==> config.mk <==
export PLATFORM = ihp-sg13g2
export DESIGN_NAME = active_list
export DESIGN_NICKNAME = d
export VERILOG_FILES = /design/src/rtl/active_list.sv
export SDC_FILE = /design/constraint.sdc
export NUM_CORES = 1
export LEC_CHECK = 0
export ABC_AREA = 1
export BUFFER_PORTS_ARGS = -buffer_cell sg13g2_buf_2
export CAP_MARGIN = 25
export CORE_MARGIN = 22
export CORE_UTILIZATION = 66
export DETAILED_ROUTE_END_ITERATION = 16
export PLACE_DENSITY = 0.95
export SETUP_SLACK_MARGIN = 0.2
export SLEW_MARGIN = 10
export SYNTH_ARGS = -nofsm -noshare
export SYNTH_HDL_FRONTEND = slang
export SYNTH_SLANG_ARGS = --single-unit
==> constraint.sdc <==
create_clock -name clk -period 4.5 [get_ports clk]
set_input_delay 0.675 -clock clk [delete_from_list [all_inputs] [get_ports clk]]
set_output_delay 0.675 -clock clk [all_outputs]
set_load 0.02 [all_outputs]
==> src/rtl/active_list.sv <==
// active_list
// In-order retirement buffer (active list / ROB) behind the register map
// table. Accepts one renamed instruction per cycle, marks entries done on
// out-of-order completion notices, and retires the oldest entry once it is
// done, handing its superseded physical register back to the free list.
//
// Ports:
//   clk, rst_n          clock, synchronous active-low reset
//   disp_valid/ready    dispatch handshake; transfer when both high at an edge
//   disp_uses_rw        instruction writes a destination register
//   disp_prev_preg      physical reg previously mapped to the destination
//   disp_lreg           logical destination register
//   disp_tag            tag given to the dispatching instruction (tail pointer)
//   cmpl_valid/tag      completion notice for an entry
//   commit_valid        head entry retires this cycle
//   commit_free_en      free-list write enable (commit_valid & head.uses_rw)
//   commit_free_preg    physical register being released (head.prev_preg)
//   commit_lreg         logical register of the retiring entry
//   count               number of occupied entries
//
// Handshake: a dispatch happens on a rising edge where disp_valid and
// disp_ready are both 1. disp_ready depends only on registered state, so the
// producer may hold disp_valid and wait; there is no path from disp_valid.
module active_list #(
   parameter int DEPTH  = 32,
   parameter int TAG_W  = $clog2(DEPTH),
   parameter int PREG_W = 6,
   parameter int LREG_W = 5
) (
   input  logic              clk,
   input  logic              rst_n,
   input  logic              disp_valid,
   output logic              disp_ready,
   input  logic              disp_uses_rw,
   input  logic [PREG_W-1:0] disp_prev_preg,
   input  logic [LREG_W-1:0] disp_lreg,
   output logic [TAG_W-1:0]  disp_tag,
   input  logic              cmpl_valid,
   input  logic [TAG_W-1:0]  cmpl_tag,
   output logic              commit_valid,
   output logic              commit_free_en,
   output logic [PREG_W-1:0] commit_free_preg,
   output logic [LREG_W-1:0] commit_lreg,
   output logic [TAG_W:0]    count
);

   logic [DEPTH-1:0]  valid_q, valid_d;
   logic [DEPTH-1:0]  done_q, done_d;
   logic [DEPTH-1:0]  uses_rw_q, uses_rw_d;
   logic [PREG_W-1:0] prev_preg_q [DEPTH];
   logic [PREG_W-1:0] prev_preg_d [DEPTH];
   logic [LREG_W-1:0] lreg_q [DEPTH];
   logic [LREG_W-1:0] lreg_d [DEPTH];
   logic [TAG_W-1:0]  head_q, head_d;
   logic [TAG_W-1:0]  tail_q, tail_d;
   logic [TAG_W:0]    count_q, count_d;

   logic do_disp;
   logic do_commit;

   // Full blocks dispatch even if the head retires this same cycle; a freed
   // slot is only reusable from the next cycle.
   assign disp_ready = (count_q != (TAG_W+1)'(DEPTH));
   assign disp_tag   = tail_q;
   assign count      = count_q;

   assign do_disp   = disp_valid & disp_ready;
   assign do_commit = (count_q != '0) & valid_q[head_q] & done_q[head_q];

   assign commit_valid     = do_commit;
   assign commit_free_en   = do_commit & uses_rw_q[head_q];
   assign commit_free_preg = prev_preg_q[head_q];
   assign commit_lreg      = lreg_q[head_q];

   always_comb begin
      valid_d     = valid_q;
      done_d      = done_q;
      uses_rw_d   = uses_rw_q;
      prev_preg_d = prev_preg_q;
      lreg_d      = lreg_q;
      head_d      = head_q;
      tail_d      = tail_q;
      count_d     = count_q;

      // Completion is applied before the commit clear so that a repeated
      // completion aimed at the retiring head cannot resurrect its done bit.
      if (cmpl_valid && valid_q[cmpl_tag]) begin
         done_d[cmpl_tag] = 1'b1;
      end

      if (do_commit) begin
         valid_d[head_q] = 1'b0;
         done_d[head_q]  = 1'b0;
         head_d          = head_q + TAG_W'(1);
      end

      // The tail slot is never valid when not full, so it cannot collide
      // with the head being cleared or with an accepted completion.
      if (do_disp) begin
         valid_d[tail_q]     = 1'b1;
         done_d[tail_q]      = 1'b0;
         uses_rw_d[tail_q]   = disp_uses_rw;
         prev_preg_d[tail_q] = disp_prev_preg;
         lreg_d[tail_q]      = disp_lreg;
         tail_d              = tail_q + TAG_W'(1);
      end

      case ({do_disp, do_commit})
         2'b10:   count_d = count_q + (TAG_W+1)'(1);
         2'b01:   count_d = count_q - (TAG_W+1)'(1);
         default: count_d = count_q;
      endcase
   end

   always_ff @(posedge clk) begin
      if (!rst_n) begin
         valid_q <= '0;
         done_q  <= '0;
         head_q  <= '0;
         tail_q  <= '0;
         count_q <= '0;
      end else begin
         valid_q <= valid_d;
         done_q  <= done_d;
         head_q  <= head_d;
         tail_q  <= tail_d;
         count_q <= count_d;
      end
   end

   // Payload is only read behind a valid bit, so it is left out of reset.
   always_ff @(posedge clk) begin
      uses_rw_q   <= uses_rw_d;
      prev_preg_q <= prev_preg_d;
      lreg_q      <= lreg_d;
   end

endmodule

==> impl_results.md <==
- Status: finished with violations
- Failing checks: fanout limit
- # IOs: 46
- Initial antenna violation count: 0
- DIE AREA: 83100 sq um
- Congestion Overflow GR: 0
- Max-fanout violation count: 1
- # Taps: 0
- Yosys top cell by area: dfrbpq_1
- Vias: 22300
- # nets final: 2981
- Final-report setup violation count: 0
- Area grow syn2layout: 18.1%
- Routability cong.: 0.631
- DRC viols: 0
- Fillers: 1978
- Cts repair resizes: 0
- TritonCTS clock tree: built
- Synth top area cells: dfrbpq_1 (58%), o21ai_1 (9.8%), nand2_1 (9.3%)
- Clock Skews: 0.00820 ns
- Root buf cell: buf_8
- Cells after Synth: 2342
- Final hold slack: 0.293 ns
- Multi-input gate area: 14000 sq um
- Port-buffer cells: 45
- # clock sinks: 464
- Mean Syn Cell Area: 16.8 sq um
- Unique masters post-synth: 34
- Die height: 288 um
- Die X: 288 um
- Routed Antenna Nets: 0
- Area occupied by registers: 22700 sq um
- Share of layout cells above drive strength 1: 5.84%
- Global-route wire length before repair: 161000 um
- WS Path Type: flip-flop to output port
- Critical path endpoint category: output port
- Arrival time worst endpoint: 3.23 ns
- Setup Buffers After CTS: 0
- Startpoint class of the critical path: flip-flop
- Largest net degree at the start of global routing: 17
- Fin. Hold Viols: 0
- Slew at the pin closest to its max-slew limit: 0.609 ns
- GR Util All Layers: 16.5%
- Min Clock Period, post-route: 3.91 ns
- WP data required: 3.83 ns
- Iteration-0 DRC Markers: 2772
- Starting Density: 66.8%
- Setup TNS: 0 ns
- Wirelength per Cell: 36.4 um
- Max_slew headroom: 75.7%
- Max IR drop VDD: 5030 uV
- Vias in the first global route: 20400
- Synth top area share: 57.7%
- CTS buffer count: 75
- Min-Delay Path Class: flip-flop to flip-flop
- DP HPWL: 68500 um
- Total Wirelength: 108000 um
- 1st-pass router iterations: 5
- Max Cap Viol: 0
- Slew Limit Fails: 0
- Post-DR vias/cell: 7.52
- Synthesized area: 39400 sq um
- Clock Latency Late Sink: 0.41 ns
- Clock Pin Slew Worst Setup and Hold Paths: 0.03 ns
- Fmax: 256 MHz
- Power, Total: 10.2 mW
- Diodes inserted: 0
- Critical Path Fanout Max: 8
- Core area: 59000 sq um
- #FFs+latches synth: 464
- Fin crit share: 86.8%
- H-tree depth: 4
- Hold-fix buffers, CTS: 0
- Sequential area share after synthesis: 57.7%
- Unrepaired setup endpoints after global routing: no
- Synth Warn #: 1
- PwrDens: 219 nW/um^2
- Clk buf depth: 3
- Row cnt: 64
- Pleak: 1140 nW
[path summary, 6_finish.rpt]
path / depth (start not counted) / slack [ns] / end / from
worst max-delay path: 12 / 0.59 / commit_free_preg[5] / head_q[1]
worst min register to register: 2 / 0.29 / lreg_q[45] / lreg_q[45]
worst max register to register: 20 / 1.35 / valid_q[7] / head_q[0]
worst min-delay path: 2 / 0.29 / lreg_q[45] / lreg_q[45]
[cell usage after synthesis]
cell      count
buf_1       108
xnor2_1       5
nand3b_1      5
nor3_2        8
inv_2         5
a21oi_2       2
buf_2       112
a22oi_1     236
a21oi_1     154
and3_1        5
nand2b_1      2
nand3_1      23
tiehi         1
nor3_1       24
and2_1        9
buf_16        3
buf_4         7
a21o_1       21
inv_1        54
o21ai_1     424
nor2_1       85
inv_4         6
dfrbpq_1    464
nor2b_1       3
inv_8         3
buf_8         9
nand2_1     506
a221oi_1      9
nand2_2      10
nand4_1      11
nor2b_2       1
nor2_2       11
nor4_1       15
xor2_1        1
[worst max-delay path: stages (launching register included)]
cell      delay [ns]
dfrbpq_1        0.29
buf_1           0.24
nor2_2          0.15
buf_1           0.12
buf_1           0.18
buf_1           0.21
buf_1           0.19
buf_1           0.21
a22oi_1         0.14
a21oi_1         0.15
nor4_1          0.38
nand4_1         0.37
buf_2           0.19
[cell usage in the layout (no fill, tap or decap), types with 23 or more instances in the layout]
cell	n
a21oi_1	154
nand3_1	23
buf_1	271
a22oi_1	236
inv_1	54
buf_2	46
o21ai_1	424
tiehi	464
dfrbpq_1	464
nor3_1	24
buf_16	80
nand2_1	506
nor2_1	85
[cell families (layout without fill, tap and decap cells)]
kind of cell	Yosys count	after routing	synth area share, %
compound gates	846	846	20.9
simple gates	718	718	14.3
flops	464	464	57.7
buf+inv	307	466	6.86
xor+xnor	6	6	0.221
other cells	1	464	0.0184
[metal layers]
layer   track usage, %  part of all wire [%]  wire [um]
Metal5               0                  0.38        408
Metal3            22.3                    38      41200
Metal4            4.92                    19      20100
Metal2            41.6                    43      46200
[metrics by stage]
stage | area [sq um] | setup WS, ns | instances | util (%)
after floorplan | 42700 | 2.49 | 2805 | -
after global placement | 42900 | 1.63 | 2883 | 72.7
after detailed placement | 42900 | 1.53 | 2883 | 72.7
after CTS | 46500 | 0.745 | 2964 | 78.9
after global routing | 46500 | 0.493 | 2964 | 78.9
final | 46500 | 0.593 | 2964 | 78.9
[flip-flops by register name (all words and copies together), names as in the netlist]
name         count
prev_preg_q    192
lreg_q         160
done_q          32
uses_rw_q       32
valid_q         32
count            6
disp_tag         5
head_q           5
[area by class of cell]
type	instances	share of cell area, %
Inverter	68	0.967
Tie cell	464	7.24
Sequential cell	464	48.8
Clock buffer	81	7.85
Timing Repair Buffer	317	5.12
Multi-Input combinational cell	1570	30.0
[where the power goes]
group / internal [mW] / switching (mW) / total (mW)
Clock: 2.60 / 1.32 / 3.92
Combinational: 0.106 / 0.292 / 0.398
Sequential: 5.81 / 0.0792 / 5.89
No activity file was read; power rests on OpenSTA's default activity.
